**src/rtl/regfile_write_ctrl_pkg.sv**
```systemverilog
`default_nettype none
// ============================================================================
//  Module      : regfile_pkg
//  Description : Shared widths, constants and types for the register-file
//                write-port controller.
//  Revision    : 1.0 - initial release
// ============================================================================
package regfile_pkg;

   localparam int REG_ADDR_W = 5;
   localparam int REG_DATA_W = 32;
   localparam int NUM_REGS   = 32;
   localparam logic [REG_ADDR_W-1:0] ZERO_REG = 5'd0;

   typedef enum logic [0:0] {
      INIT = 1'b0,
      RUN  = 1'b1
   } state_t;

   // One pending register-file write (address + data)
   typedef struct packed {
      logic [REG_ADDR_W-1:0] addr;
      logic [REG_DATA_W-1:0] data;
   } wb_req_t;

endpackage
`default_nettype wire

```
**src/rtl/regfile_write_ctrl_if.sv**
```systemverilog
`default_nettype none
// ============================================================================
//  Module      : regfile_write_ctrl_if
//  Description : Producer request channels and register-file write port of
//                the write controller. master = producers/observer side,
//                slave = controller side.
//  Revision    : 1.0 - initial release
// ============================================================================
interface regfile_write_ctrl_if
   import regfile_pkg::*;
#(
   parameter int DEPTH = 4
) ();

   localparam int CNT_W = $clog2(DEPTH) + 1;

   logic                  a_valid;
   logic [REG_ADDR_W-1:0] a_addr;
   logic [REG_DATA_W-1:0] a_data;
   logic                  a_ready;
   logic                  b_valid;
   logic [REG_ADDR_W-1:0] b_addr;
   logic [REG_DATA_W-1:0] b_data;
   logic                  b_ready;
   logic                  RegWrite;
   logic [REG_ADDR_W-1:0] WriteRegister;
   logic [REG_DATA_W-1:0] WriteData;
   logic                  init_done;
   logic [CNT_W-1:0]      fifo_count;

   modport master (
      output a_valid, a_addr, a_data, b_valid, b_addr, b_data,
      input  a_ready, b_ready, RegWrite, WriteRegister, WriteData,
             init_done, fifo_count
   );

   modport slave (
      input  a_valid, a_addr, a_data, b_valid, b_addr, b_data,
      output a_ready, b_ready, RegWrite, WriteRegister, WriteData,
             init_done, fifo_count
   );

endinterface
`default_nettype wire

```
**src/rtl/regfile_write_ctrl_wb_fifo.sv**
```systemverilog
`default_nettype none
// ============================================================================
//  Module      : wb_fifo
//  Description : Synchronous FIFO for secondary writebacks. Pointers wrap
//                modulo DEPTH (power of two); the occupancy count tells full
//                from empty. Storage is not reset: only entries covered by
//                the count are ever read.
//  Revision    : 1.0 - initial release
// ============================================================================
module wb_fifo #(
   parameter int DEPTH = 4,
   parameter int WIDTH = 37
) (
   input  logic                     clk,
   input  logic                     reset,
   input  logic                     push_i,
   input  logic [WIDTH-1:0]         din_i,
   input  logic                     pop_i,
   output logic [WIDTH-1:0]         head_o,
   output logic [$clog2(DEPTH):0]   count_o
);

   localparam int PTR_W = $clog2(DEPTH);
   localparam logic [PTR_W:0] C_FULL = (PTR_W+1)'(DEPTH);

   logic [WIDTH-1:0] mem_q [DEPTH];
   logic [PTR_W-1:0] wr_ptr_q;
   logic [PTR_W-1:0] rd_ptr_q;
   logic [PTR_W:0]   count_q;
   logic             w_do_push;
   logic             w_do_pop;

   // Guard against overflow/underflow even if the caller misbehaves
   assign w_do_pop  = pop_i  && (count_q != '0);
   assign w_do_push = push_i && (count_q != C_FULL);

   assign head_o  = mem_q[rd_ptr_q];
   assign count_o = count_q;

   // Entry storage: write at the tail on push
   always_ff @(posedge clk) begin
      if (w_do_push) begin
         mem_q[wr_ptr_q] <= din_i;
      end
   end

   // Pointers and occupancy; simultaneous push+pop leaves the count unchanged
   always_ff @(posedge clk) begin
      if (reset) begin
         wr_ptr_q <= '0;
         rd_ptr_q <= '0;
         count_q  <= '0;
      end else begin
         if (w_do_push) wr_ptr_q <= wr_ptr_q + PTR_W'(1);
         if (w_do_pop)  rd_ptr_q <= rd_ptr_q + PTR_W'(1);
         case ({w_do_push, w_do_pop})
            2'b10:   count_q <= count_q + (PTR_W+1)'(1);
            2'b01:   count_q <= count_q - (PTR_W+1)'(1);
            default: count_q <= count_q;
         endcase
      end
   end

endmodule
`default_nettype wire

```
**src/rtl/regfile_write_ctrl.sv**
```systemverilog
`default_nettype none
// ============================================================================
//  Module      : regfile_write_ctrl
//  Description : Owns the register-file write port. After reset it sweeps
//                zeros into all 32 registers, then arbitrates a priority
//                single-cycle source (A) against a FIFO-buffered multi-cycle
//                source (B) with a starvation guard, and suppresses the
//                write enable for architectural writes to $0.
//  Revision    : 1.0 - initial release
// ============================================================================
module regfile_write_ctrl
   import regfile_pkg::*;
#(
   parameter int DEPTH        = 4,
   parameter int STARVE_LIMIT = 8
) (
   input  logic                 clk,
   input  logic                 reset,
   regfile_write_ctrl_if.slave  bus
);

   localparam int CNT_W = $clog2(DEPTH) + 1;
   localparam int SW_W  = $clog2(STARVE_LIMIT + 1);

   localparam logic [0:0] ST_INIT = INIT;
   localparam logic [0:0] ST_RUN  = RUN;

   localparam logic [CNT_W-1:0]      C_DEPTH    = CNT_W'(DEPTH);
   localparam logic [SW_W-1:0]       C_STARVE   = SW_W'(STARVE_LIMIT);
   localparam logic [REG_ADDR_W-1:0] C_LAST_REG = REG_ADDR_W'(NUM_REGS - 1);

   logic [0:0]            state_q,     state_d;
   logic [REG_ADDR_W-1:0] sweep_q,     sweep_d;
   logic [SW_W-1:0]       starve_q,    starve_d;
   logic                  we_q,        we_d;
   logic [REG_ADDR_W-1:0] waddr_q,     waddr_d;
   logic [REG_DATA_W-1:0] wdata_q,     wdata_d;
   logic                  init_done_q, init_done_d;

   logic [CNT_W-1:0] w_count;
   logic             w_nonempty;
   logic             w_force;
   logic             w_b_ready;
   logic             w_issue_a;
   logic             w_issue_b;
   wb_req_t          w_b_req;
   wb_req_t          w_head;

   assign w_b_req.addr = bus.b_addr;
   assign w_b_req.data = bus.b_data;

   wb_fifo #(
      .DEPTH (DEPTH),
      .WIDTH ($bits(wb_req_t))
   ) u_wb_fifo (
      .clk     (clk),
      .reset   (reset),
      .push_i  (bus.b_valid && w_b_ready),
      .din_i   (w_b_req),
      .pop_i   (w_issue_b),
      .head_o  (w_head),
      .count_o (w_count)
   );

   // Readiness uses registered occupancy: no accept while full, even if popping
   assign w_nonempty = (w_count != '0);
   assign w_force    = (starve_q == C_STARVE) && w_nonempty;
   assign w_b_ready  = (state_q == ST_RUN) && (w_count < C_DEPTH);

   assign bus.a_ready       = (state_q == ST_RUN) && !w_force;
   assign bus.b_ready       = w_b_ready;
   assign bus.RegWrite      = we_q;
   assign bus.WriteRegister = waddr_q;
   assign bus.WriteData     = wdata_q;
   assign bus.init_done     = init_done_q;
   assign bus.fifo_count    = w_count;

   // Issue select: forced B, then A, then any queued B
   always_comb begin
      w_issue_a = 1'b0;
      w_issue_b = 1'b0;
      if (state_q == ST_RUN) begin
         if (w_force)             w_issue_b = 1'b1;
         else if (bus.a_valid)    w_issue_a = 1'b1;
         else if (w_nonempty)     w_issue_b = 1'b1;
      end
   end

   // Next-state: zero sweep in INIT, arbitrated writeback with $0 filter in RUN
   always_comb begin
      state_d     = state_q;
      sweep_d     = sweep_q;
      starve_d    = starve_q;
      we_d        = 1'b0;
      waddr_d     = waddr_q;
      wdata_d     = wdata_q;
      init_done_d = init_done_q;
      case (state_q)
         ST_INIT: begin
            we_d    = 1'b1;
            waddr_d = sweep_q;
            wdata_d = '0;
            sweep_d = sweep_q + REG_ADDR_W'(1);
            if (sweep_q == C_LAST_REG) begin
               state_d     = ST_RUN;
               init_done_d = 1'b1;
            end
         end
         default: begin
            if (w_issue_a) begin
               we_d    = (bus.a_addr != ZERO_REG);
               waddr_d = bus.a_addr;
               wdata_d = bus.a_data;
            end else if (w_issue_b) begin
               we_d    = (w_head.addr != ZERO_REG);
               waddr_d = w_head.addr;
               wdata_d = w_head.data;
            end
            // Count A wins only while B is waiting; any B pop or empty FIFO resets it
            if (w_issue_b || !w_nonempty) begin
               starve_d = '0;
            end else if (w_issue_a && (starve_q != C_STARVE)) begin
               starve_d = starve_q + SW_W'(1);
            end
         end
      endcase
   end

   // State and registered write-port outputs
   always_ff @(posedge clk) begin
      if (reset) begin
         state_q     <= ST_INIT;
         sweep_q     <= '0;
         starve_q    <= '0;
         we_q        <= 1'b0;
         waddr_q     <= '0;
         wdata_q     <= '0;
         init_done_q <= 1'b0;
      end else begin
         state_q     <= state_d;
         sweep_q     <= sweep_d;
         starve_q    <= starve_d;
         we_q        <= we_d;
         waddr_q     <= waddr_d;
         wdata_q     <= wdata_d;
         init_done_q <= init_done_d;
      end
   end

endmodule
`default_nettype wire

```
**src/flat_wrapper.sv**
```systemverilog
// flat-port wrapper written by rule: the top's interface ports become plain ports
module regfile_write_ctrl_flat import regfile_pkg::*;
#(
   parameter int DEPTH        = 4,
   parameter int STARVE_LIMIT = 8
)
  (clk, reset, bus_a_valid, bus_a_addr, bus_a_data, bus_b_valid, bus_b_addr, bus_b_data, bus_a_ready, bus_b_ready, bus_RegWrite, bus_WriteRegister, bus_WriteData, bus_init_done, bus_fifo_count);
  regfile_write_ctrl_if #(.DEPTH(DEPTH)) bus_i ();
  input  logic clk;
  input  logic reset;
  input wire logic [$bits(bus_i.a_valid)-1:0] bus_a_valid;
  input wire logic [$bits(bus_i.a_addr)-1:0] bus_a_addr;
  input wire logic [$bits(bus_i.a_data)-1:0] bus_a_data;
  input wire logic [$bits(bus_i.b_valid)-1:0] bus_b_valid;
  input wire logic [$bits(bus_i.b_addr)-1:0] bus_b_addr;
  input wire logic [$bits(bus_i.b_data)-1:0] bus_b_data;
  output wire logic [$bits(bus_i.a_ready)-1:0] bus_a_ready;
  output wire logic [$bits(bus_i.b_ready)-1:0] bus_b_ready;
  output wire logic [$bits(bus_i.RegWrite)-1:0] bus_RegWrite;
  output wire logic [$bits(bus_i.WriteRegister)-1:0] bus_WriteRegister;
  output wire logic [$bits(bus_i.WriteData)-1:0] bus_WriteData;
  output wire logic [$bits(bus_i.init_done)-1:0] bus_init_done;
  output wire logic [$bits(bus_i.fifo_count)-1:0] bus_fifo_count;
  assign bus_i.a_valid = bus_a_valid;
  assign bus_i.a_addr = bus_a_addr;
  assign bus_i.a_data = bus_a_data;
  assign bus_i.b_valid = bus_b_valid;
  assign bus_i.b_addr = bus_b_addr;
  assign bus_i.b_data = bus_b_data;
  assign bus_a_ready = bus_i.a_ready;
  assign bus_b_ready = bus_i.b_ready;
  assign bus_RegWrite = bus_i.RegWrite;
  assign bus_WriteRegister = bus_i.WriteRegister;
  assign bus_WriteData = bus_i.WriteData;
  assign bus_init_done = bus_i.init_done;
  assign bus_fifo_count = bus_i.fifo_count;
  regfile_write_ctrl #(.DEPTH(DEPTH), .STARVE_LIMIT(STARVE_LIMIT)) u_core (.clk(clk), .reset(reset), .bus(bus_i));
endmodule
```
**config.mk**
```make
export PLATFORM = asap7
export DESIGN_NAME = regfile_write_ctrl_flat
export DESIGN_NICKNAME = d
export VERILOG_FILES = /design/src/rtl/regfile_write_ctrl_pkg.sv /design/src/rtl/regfile_write_ctrl_if.sv /design/src/rtl/regfile_write_ctrl_wb_fifo.sv /design/src/rtl/regfile_write_ctrl.sv /design/src/flat_wrapper.sv
export SDC_FILE = /design/constraint.sdc
export NUM_CORES = 1
export LEC_CHECK = 0
export BUFFER_PORTS_ARGS = -buffer_cell BUFx2_ASAP7_75t_R
export CELL_PAD_IN_SITES_DETAIL_PLACEMENT = 1
export CELL_PAD_IN_SITES_GLOBAL_PLACEMENT = 1
export CORE_AREA = 1 1 17.5 17.7
export CORNER = TC
export DETAILED_ROUTE_END_ITERATION = 8
export DIE_AREA = 0 0 18.5 18.7
export GPL_ROUTABILITY_DRIVEN = 0
export HOLD_SLACK_MARGIN = 12.0
export PLACE_DENSITY = 0.87
export SYNTH_ARGS = -nofsm -noshare
export SYNTH_HDL_FRONTEND = slang
export SYNTH_SLANG_ARGS = --single-unit
```
**constraint.sdc**
```tcl
# times in ps, capacitances in fF
create_clock -name clk -period 525 [get_ports clk]
set_clock_uncertainty 20 [all_clocks]
set_input_delay 52.5 -clock clk [delete_from_list [all_inputs] [get_ports clk]]
set_output_delay 52.5 -clock clk [all_outputs]
set_load 5 [all_outputs]
```
After elaboration in Yosys (flattened, before gate mapping) --
Memories as Yosys holds them, arrays and structs flattened. A register that Yosys moved wholly into a read port is not among the register bits. Cells that the tools add are included.
Cells by class: add/sub/neg operators 6, magnitude comparators 1, eq/ne operators 7, mux-type cells 24, bitwise logic cells 1, reduce and logical (&&, ||, !) cells 19
Operators with widths (count):
- 2-to-1 mux 32 bit | 2
- 2-to-1 mux 5 bit | 3
- 2-to-1 mux 1 bit | 14
- nonzero test 5 bit | 2
- 2-to-1 mux 4 bit | 2
- logical AND 1 bit | 7
- != test 3 bit, second input constant | 2
- one-hot mux 3 bit (2 select lines) | 1
- nonzero test 2 bit | 3
- adder 5 x 1 -> 5 bit, second input constant | 1
- == test 5 bit, second input constant | 1
- adder 2 x 1 -> 2 bit, second input constant | 2
- adder 4 x 1 -> 4 bit, second input constant | 1
- == test 4 bit, second input constant | 1
- 2-to-1 mux 2 bit | 2
- != test 4 bit, second input constant | 1
- AND reduction 2 bit | 2
- adder 3 x 1 -> 3 bit, second input constant | 1
- < comparator 3 bit, second input constant | 1
- nonzero test 3 bit | 1
- subtractor 3 x 1 -> 3 bit, second input constant | 1
- == test 2 x 1 -> 1 bit, second input constant | 1
- == test 2 bit, second input constant | 1
- zero test 1 bit | 2
- 3 further kinds | 3
Storage, ports and cells: bits in registers 56, bits in writable memories 148, output and inout port bits 44, word-level logic and storage cells 69, memories kept 1
Memory list:
- u_core.u_wb_fifo.mem_q | depth 4, bits a word 37, read ports 1, clocked after Yosys merged registers in 1, write ports 1, line regfile_write_ctrl_wb_fifo.sv:26 | logic [WIDTH-1:0] mem_q [DEPTH];

Depth between registers and ports, before layout --
Gate-level depths: netlist (run 1).
depth in word-level cells 8, mapped depth 8, gate-level depth less buffers 5

Hierarchy --
From an unflattened synthesis (run 1), not the netlist that was laid out.
Second synthesis, totals: cells, all modules 1174, area, all modules 144.648 µm²
Modules (own cells, without submodules):
- wb_fifo | instances 1, cells an instance 857, area each 106.609 µm², seq. area each 45.781 µm²
- regfile_write_ctrl | instances 1, cells an instance 317, area each 38.039 µm², seq. area each 14.288 µm²

Worst setup path before layout (run 1) --
OpenSTA, ideal clock, no wires.
kind flip-flop to flip-flop, start point register u_core.u_wb_fifo.count_q[2], in the netlist u_core.u_wb_fifo.count_o[2], end point register u_core.wdata_q[11], in the netlist u_core.bus.WriteData[11], arrival 257.8 ps, required time 484.4 ps, setup slack 226.6 ps, cell stages (with the launch flop) 7, path buffers 1, clock period less this slack 298.4 ps, cells stage by stage DFFHQNx1 > NAND3x2 > AND4x2 > OR3x2 > BUFx2 > OR2x2 > AO32x1
Between the ends: cells in the longest elaborated chain, start to end 6, elaborated cells on any way between the ends 10
RTL lines:
- start: declaration | line regfile_write_ctrl_wb_fifo.sv:29 | logic [PTR_W:0] count_q;
- start signal: assignment | line regfile_write_ctrl_wb_fifo.sv:57 | 2'b10: count_q <= count_q + (PTR_W+1)'(1);
- start signal: assignment | line regfile_write_ctrl_wb_fifo.sv:58 | 2'b01: count_q <= count_q - (PTR_W+1)'(1);
- start signal: assignment | line regfile_write_ctrl_wb_fifo.sv:59 | default: count_q <= count_q;
- nonzero test 3 bit * | line regfile_write_ctrl.sv:66 | assign w_nonempty = (w_count != '0);
- 2-to-1 mux 1 bit | line regfile_write_ctrl.sv:85 | else if (w_nonempty) w_issue_b = 1'b1;
- 2-to-1 mux 1 bit | line regfile_write_ctrl.sv:84 | else if (bus.a_valid) w_issue_a = 1'b1;
- 2-to-1 mux 1 bit | line regfile_write_ctrl.sv:83 | if (w_force) w_issue_b = 1'b1;
- 2-to-1 mux 1 bit | line regfile_write_ctrl.sv:82 | if (state_q == ST_RUN) begin
- nonzero test 2 bit (no source line)
- end signal: assignment | line regfile_write_ctrl.sv:145 | wdata_q <= wdata_d;
- end: declaration | line regfile_write_ctrl.sv:37 | logic [REG_DATA_W-1:0] wdata_q, wdata_d;
Every way passes the cells marked *; elsewhere a longest branch is shown, timed or not. A chain may end at the register's enable or synchronous reset.

Final worst setup path (run 1) --
start point register u_core.u_wb_fifo.count_q[2], in the netlist u_core.u_wb_fifo.count_o[2], end point register u_core.wdata_q[26], in the netlist u_core.bus.WriteData[26]
Same word-level chain as after synthesis.

==> results of run 1 <==
[worst max-delay path by stage]
stage                                start                       end  depth (start not counted)
6_report       u_core.u_wb_fifo.count_o[2]  u_core.bus.WriteData[26]                          5
5_1_grt        u_core.u_wb_fifo.count_o[2]  u_core.bus.WriteData[28]                          5
4_1_cts        u_core.u_wb_fifo.count_o[2]  u_core.bus.WriteData[17]                          5
3_5_place_dp   u_core.u_wb_fifo.count_o[2]  u_core.bus.WriteData[17]                          5
3_3_place_gp   u_core.u_wb_fifo.count_o[2]  u_core.bus.WriteData[19]                          5
2_1_floorplan  u_core.u_wb_fifo.count_o[2]  u_core.bus.WriteData[11]                          6
[cell usage after synthesis (4+ instances only)]
library cell  number
AND2x2            16
AND3x1            16
AO21x1           174
AO222x2            5
AO32x1            32
AOI21x1            4
BUFx2             52
BUFx3              6
BUFx6f            15
DFFHQNx1         206
INVx1            125
NAND2x1           71
NOR2x1           163
OA211x2           69
OA21x2            11
OR2x2             30
OR3x1             31
OR5x1              4
[final cells by class]
type                       instances  area, um^2
clock buffer                      41        5.72
fill                            2094         106
inverter                         126        5.53
multi-input combinational        646        61.7
sequential                       206        60.1
tap                              122        3.56
timing repair buffer             384        28.4
[power by group]
group	switching, mW	internal (mW)
Clock	0.162	0.195
Combinational	0.0371	0.0678
Sequential	0.0143	0.491
[routing by layer]
layer / vias up / GRT usage [%] / share of wire (%)
M4: 110 / 2.27 / 8.1
M1: 4165 / - / -
M3: 520 / 23.5 / 51
M2: 5567 / 23.3 / 37
M6: 0 / 0 / 0
M7: - / 0 / 0
M5: 0 / 2.49 / 3.7
[sequential cells by signal, summed over array words and instances (netlist names), named ones only]
| register | count |
|---|---|
| u_core.bus.WriteRegister | 5 |
| u_core.starve_q | 4 |
| u_core.u_wb_fifo.rd_ptr_q | 2 |
| u_core.sweep_q | 5 |
| u_core.u_wb_fifo.wr_ptr_q | 2 |
| u_core.bus.RegWrite | 1 |
| u_core.u_wb_fifo.count_o | 3 |
| u_core.bus.init_done | 1 |
| u_core.state_q | 1 |
| u_core.bus.WriteData | 32 |
| u_core.u_wb_fifo.mem_q | 148 |
[per-stage QoR]
step | instance area (um^2) | util (%)
floorplan | 134 | -
CTS | 164 | 60.5
detailed placement | 141 | 51.9
finish | 165 | 60.8
global placement | 141 | 51.9
global route | 165 | 60.8
[cells by family (layout without fill, tap and decap cells)]
| kind of cell | count (synthesis) | after routing | synth area share (%) |
|---|---|---|---|
| AND/OR/NAND/NOR | 338 | 338 | 22.6 |
| AO/OA/AOI/OAI | 302 | 302 | 22.8 |
| flip-flops | 206 | 206 | 44.9 |
| buffers and inverters | 199 | 551 | 8.99 |
| XOR/XNOR | 6 | 6 | 0.719 |
[worst max-delay path, delay by kind of cell, from the launching register on]
family	cells	cell delay, ps
simple gates	3	151
compound gates	2	122
flops	1	75
[repair_timing]
action,CTS,global route
resized for setup,0,0
hold buffers,241,12
hold endpoints to repair,193,17
==> impl_metrics.py, run 1 <==
metrics = {
    "outcome": {
        "status": "finished clean",
    },
    "die": {
        "start_util_pct": 49.3,
        "ios": 122,
        "die_area_um2": 346,
        "placementRows": 61,
        "coreArea_um2": 271,
        "dieHeight_um": 18.7,
        "die_w_um": 18.5,
    },
    "placement": {
        "numPortBuffers": 121,
        "dp_cells": 1231,
        "pre_cts_ws_ps": 143,
        "dp_hpwl_um": 1690,
    },
    "synth": {
        "synthArstFlopShare_pct": 0,
        "synth_area_per_cell_um2": 0.127,
        "synth.cell_area_um2": 134,
        "synth_top_cell_area_share_pct": 44.9,
        "synth-main-ff-cell": "DFFHQNx1",
        "ys_warn_count": 1,
        "yosysSeqAreaShare_pct": 44.9,
        "synth.distinct_cells": 32,
        "syn_nets": 1129,
        "synth_cells": 1051,
        "synth_area_leader_cell": "DFFHQNx1",
        "ys_top_cells_by_area": "DFFHQNx1, AO21x1, NOR2x1",
        "synth_seq_cells": 206,
    },
    "detailed_routing": {
        "wl_m2_um": 1150,
        "drtPass1Iterations": 4,
        "vias": 10362,
        "route.m4.wl_um": 252,
        "wl_m3_um": 1600,
        "drt_iter0_drc": 210,
        "drc_errors": 0,
        "vias_per_cell": 6.79,
        "ant_nets": 0,
        "wire_per_inst_um": 2.04,
        "finalWirelength_um": 3120,
    },
    "timing": {
        "final-max-slew-violation-count": 0,
        "finalWorstPathRequiredPeriod_ps": 402,
        "hold_slack_ps": 13.9,
        "hold_viol": 0,
        "finalWorstSetupSlack_ps": 123,
        "fmax_ghz": 2.49,
        "worstMarginPinSlew_ps": 237,
        "relSlewSlack_pct": 25.8,
        "rsz0062_at_grt": "no",
        "period_share_pct": 76.5,
        "fin_tns_setup_ps": 0,
        "setup_viol": 0,
    },
    "hold_path": {
        "hold_depth": 5,
        "holdPathEnd": "u_core.u_wb_fifo.mem_q[3][32]",
        "hp-class": "in -> reg",
        "worstHoldStart": "bus_b_addr[0]",
    },
    "critical_path": {
        "path_cells": "NAND3x2, AND4x2, NOR3x2, OA21x2, AO32x1",
        "path_class": "reg -> reg",
        "cp-start-kind": "register",
        "cpMaxStageDelayCell": "OA21x2",
        "cp_data_required_time_ps": 593,
        "cpPeakStageDelay_ps": 77,
        "r2r_cells": 5,
        "cp_max_fo": 33,
        "crit_path_end_kind": "register",
        "r2r_slack_ps": 123,
        "r2r-end": "u_core.bus.WriteData[26]",
        "cp.arrival_ps": 470,
        "rr_startpoint": "u_core.u_wb_fifo.count_o[2]",
    },
    "clocking": {
        "clkLatencyLatePin_ps": 99,
        "htreeDepth": 1,
        "clk_pin_slew_worst_paths_ps": 16,
        "cts_buffers": 25,
        "cts_sinks": 206,
        "root_buffer": "BUFx4",
        "cts_tree": "built",
        "cts_setup_buffers": 0,
        "clk_path_buf_depth": 3,
    },
    "grt": {
        "grt_use_total_pct": 10.7,
        "grt_pass1_vias": 10157,
        "overflow": 0,
        "grt_max_degree": 75,
        "grt_pass1_wl_um": 4880,
    },
    "power_and_ir_drop": {
        "total_leakage_power_nw": 158,
        "ir_drop_v": 0.00278,
        "power_mw": 0.967,
        "p_per_area_nw_per_um2": 5860,
    },
    "layout": {
        "nets": 1467,
        "layout.cells.most_common": "BUFx2",
        "final_layout_size_suffix_gt1_share_pct": 40.6,
        "area_growth_pct": 23.3,
        "final_cell_mix": "BUFx2, DFFHQNx1, AO21x1, NOR2x1, INVx1",
        "insertedDiodeCount": 0,
        "stdcell_count": 1525,
    },
    "run": {
        "maxCapViolCount": 0,
    },
}
Power figures use the tool's default switching activity.
==> run 2, diff against run 1 <==
--- a/config.mk
+++ b/config.mk
@@ -8,13 +8,13 @@
 export BUFFER_PORTS_ARGS = -buffer_cell BUFx2_ASAP7_75t_R
 export CELL_PAD_IN_SITES_DETAIL_PLACEMENT = 1
 export CELL_PAD_IN_SITES_GLOBAL_PLACEMENT = 1
-export CORE_AREA = 1 1 17.5 17.7
+export CORE_AREA = 1 1 19 19.2
 export CORNER = TC
 export DETAILED_ROUTE_END_ITERATION = 8
-export DIE_AREA = 0 0 18.5 18.7
+export DIE_AREA = 0 0 20 20.2
 export GPL_ROUTABILITY_DRIVEN = 0
 export HOLD_SLACK_MARGIN = 12.0
-export PLACE_DENSITY = 0.87
+export PLACE_DENSITY = 0.78
 export SYNTH_ARGS = -nofsm -noshare
 export SYNTH_HDL_FRONTEND = slang
 export SYNTH_SLANG_ARGS = --single-unit
==> constraint.sdc (replaced) <==
# times in ps, capacitances in fF
create_clock -name clk -period 360 [get_ports clk]
set_clock_uncertainty 20 [all_clocks]
set_input_delay 36 -clock clk [delete_from_list [all_inputs] [get_ports clk]]
set_output_delay 36 -clock clk [all_outputs]
set_load 5 [all_outputs]
==> run 2 against run 1 <==
  * Sequential share of layout area down 1.8 points
  * Combinational power up 55%
  * Critical path depth down 1
  * Global-route usage down 1.8 points
  * Non-clock buffer count up 96
  * Die area up 17%
==> impl_metrics.py, run 2 (synthesis results as in run 1) <==
metrics = {
    "clocking": {
        "cts_buffers": 25,
        "htreeDepth": 1,
        "cts_sinks": 206,
        "clk_path_buf_depth": 3,
        "cts_tree": "built",
        "clkLatencyLatePin_ps": 95,
        "clk_pin_slew_worst_paths_ps": 15,
        "root_buffer": "BUFx4",
    },
    "detailed_routing": {
        "vias_per_cell": 6.53,
        "wl_m3_um": 1610,
        "wl_m2_um": 1230,
        "drtPass1Iterations": 4,
        "wire_per_inst_um": 1.92,
        "route.m4.wl_um": 194,
        "ant_nets": 0,
        "finalWirelength_um": 3140,
        "drt_iter0_drc": 278,
        "vias": 10694,
        "drc_errors": 0,
    },
    "timing": {
        "finalWorstPathRequiredPeriod_ps": 349,
        "rsz0062_at_grt": "no",
        "final-max-slew-violation-count": 0,
        "fin_tns_setup_ps": 0,
        "setup_viol": 0,
        "period_share_pct": 96.8,
        "relSlewSlack_pct": 55.5,
        "hold_viol": 0,
        "worstMarginPinSlew_ps": 142,
        "fmax_ghz": 2.87,
        "finalWorstSetupSlack_ps": 11.3,
    },
    "placement": {
        "dp_hpwl_um": 1780,
        "pre_cts_ws_ps": 32.2,
        "numPortBuffers": 121,
        "dp_cells": 1253,
    },
    "die": {
        "coreArea_um2": 324,
        "ios": 122,
        "placementRows": 67,
        "dieHeight_um": 20.2,
        "start_util_pct": 41.3,
        "die_area_um2": 404,
        "die_w_um": 20,
    },
    "layout": {
        "multi_input_area_um2": 61.7,
        "largest_reg_flops": 148,
        "fillers": 2407,
        "layout.cells.most_common": "BUFx2",
        "stdcell_count": 1637,
        "final_cell_mix": "BUFx2, DFFHQNx1, AO21x1, NOR2x1, INVx1",
        "final_layout_size_suffix_gt1_share_pct": 44.7,
        "nets": 1563,
        "top_register": "u_core.u_wb_fifo.mem_q",
        "insertedDiodeCount": 0,
        "area_growth_pct": 29.7,
        "regArea_um2": 60.1,
        "finish.utilization_pct": 53.5,
    },
    "power_and_ir_drop": {
        "p_per_area_nw_per_um2": 8480,
        "ir_drop_v": 0.00239,
        "total_leakage_power_nw": 171,
        "power_mw": 1.47,
    },
    "critical_path": {
        "cp_max_fo": 6,
        "cp-start-kind": "register",
        "crit_path_end_kind": "output pin",
        "cp_data_required_time_ps": 304,
        "cp.arrival_ps": 293,
        "critPathLaunch": "u_core.u_wb_fifo.count_o[2]",
        "path_class": "reg -> out",
        "rr_startpoint": "u_core.u_wb_fifo.count_o[2]",
    },
    "outcome": {
        "status": "finished clean",
    },
    "grt": {
        "grt_max_degree": 75,
        "grt_use_total_pct": 8.87,
        "grt_pass1_vias": 10146,
        "overflow": 0,
        "grt_pass1_wl_um": 4790,
    },
    "run": {
        "maxCapViolCount": 0,
    },
    "hold_path": {
        "worstHoldStart": "bus_b_data[25]",
        "hp-class": "in -> reg",
    },
}
## run 2: cell count changes in the layout (fill, tap and decap cells not counted), sizes merged
cell and change:
BUF +100
## run 2: critical path, stage by stage (launching register included)
cell and delay [ps]:
DFFHQNx2 68, NAND3x2 28, AND4x2 51, NOR2x1 18, BUFx3 31
## run 2: area by class of cell
class                           instances  area share (%)
Clock buffer                           45            3.76
Inverter                              126            3.18
Sequential cell                       206            34.6
Timing Repair Buffer                  480            20.6
Tap cell                              134            2.25
Multi-Input combinational cell        646            35.6
## run 2: where the power goes
| part | internal [mW] | total [mW] | switching (mW) |
|---|---|---|---|
| Sequential | 0.715 | 0.736 | 0.0206 |
| Combinational | 0.107 | 0.163 | 0.0559 |
| Clock | 0.333 | 0.575 | 0.242 |
| Total | 1.15 | 1.47 | 0.318 |
## run 2: through the flow
stage               cell area, um^2  hold slack (ps)
floorplan                       134             24.2
global placement                142             43.0
detailed placement              142             43.6
CTS                             168            -37.9
global route                    174             11.6
finish                          174             15.5
## run 2: what timing repair did
item / in CTS / in global routing
endpoints found under the hold margin: 201 / 39
gates resized for setup: 2 / 1
pin swaps: 0 / 1
hold buffers: 262 / 74
setup endpoints to repair: 1 / 1
setup buffers: 3 / 0
## run 2: worst paths after layout
kind	to	slack, ps	cells after the start
worst min register to register	u_core.bus.WriteData[13]	44	2
worst min-delay path	u_core.u_wb_fifo.mem_q[1][25]	16	6
worst max register to register	u_core.u_wb_fifo.mem_q[1][22]	13	7
worst max-delay path	bus_a_ready	11	4
## run 2: metal layers
| metal | vias to the layer above | share of wire, % | track usage, % |
|---|---|---|---|
| M7 | - | 0 | 0 |
| M4 | 110 | 6.2 | 1.48 |
| M3 | 439 | 51 | 19.5 |
| M6 | 0 | 0 | 0 |
| M1 | 4361 | - | - |
| M5 | 0 | 3.4 | 2.08 |
| M2 | 5784 | 39 | 19.7 |
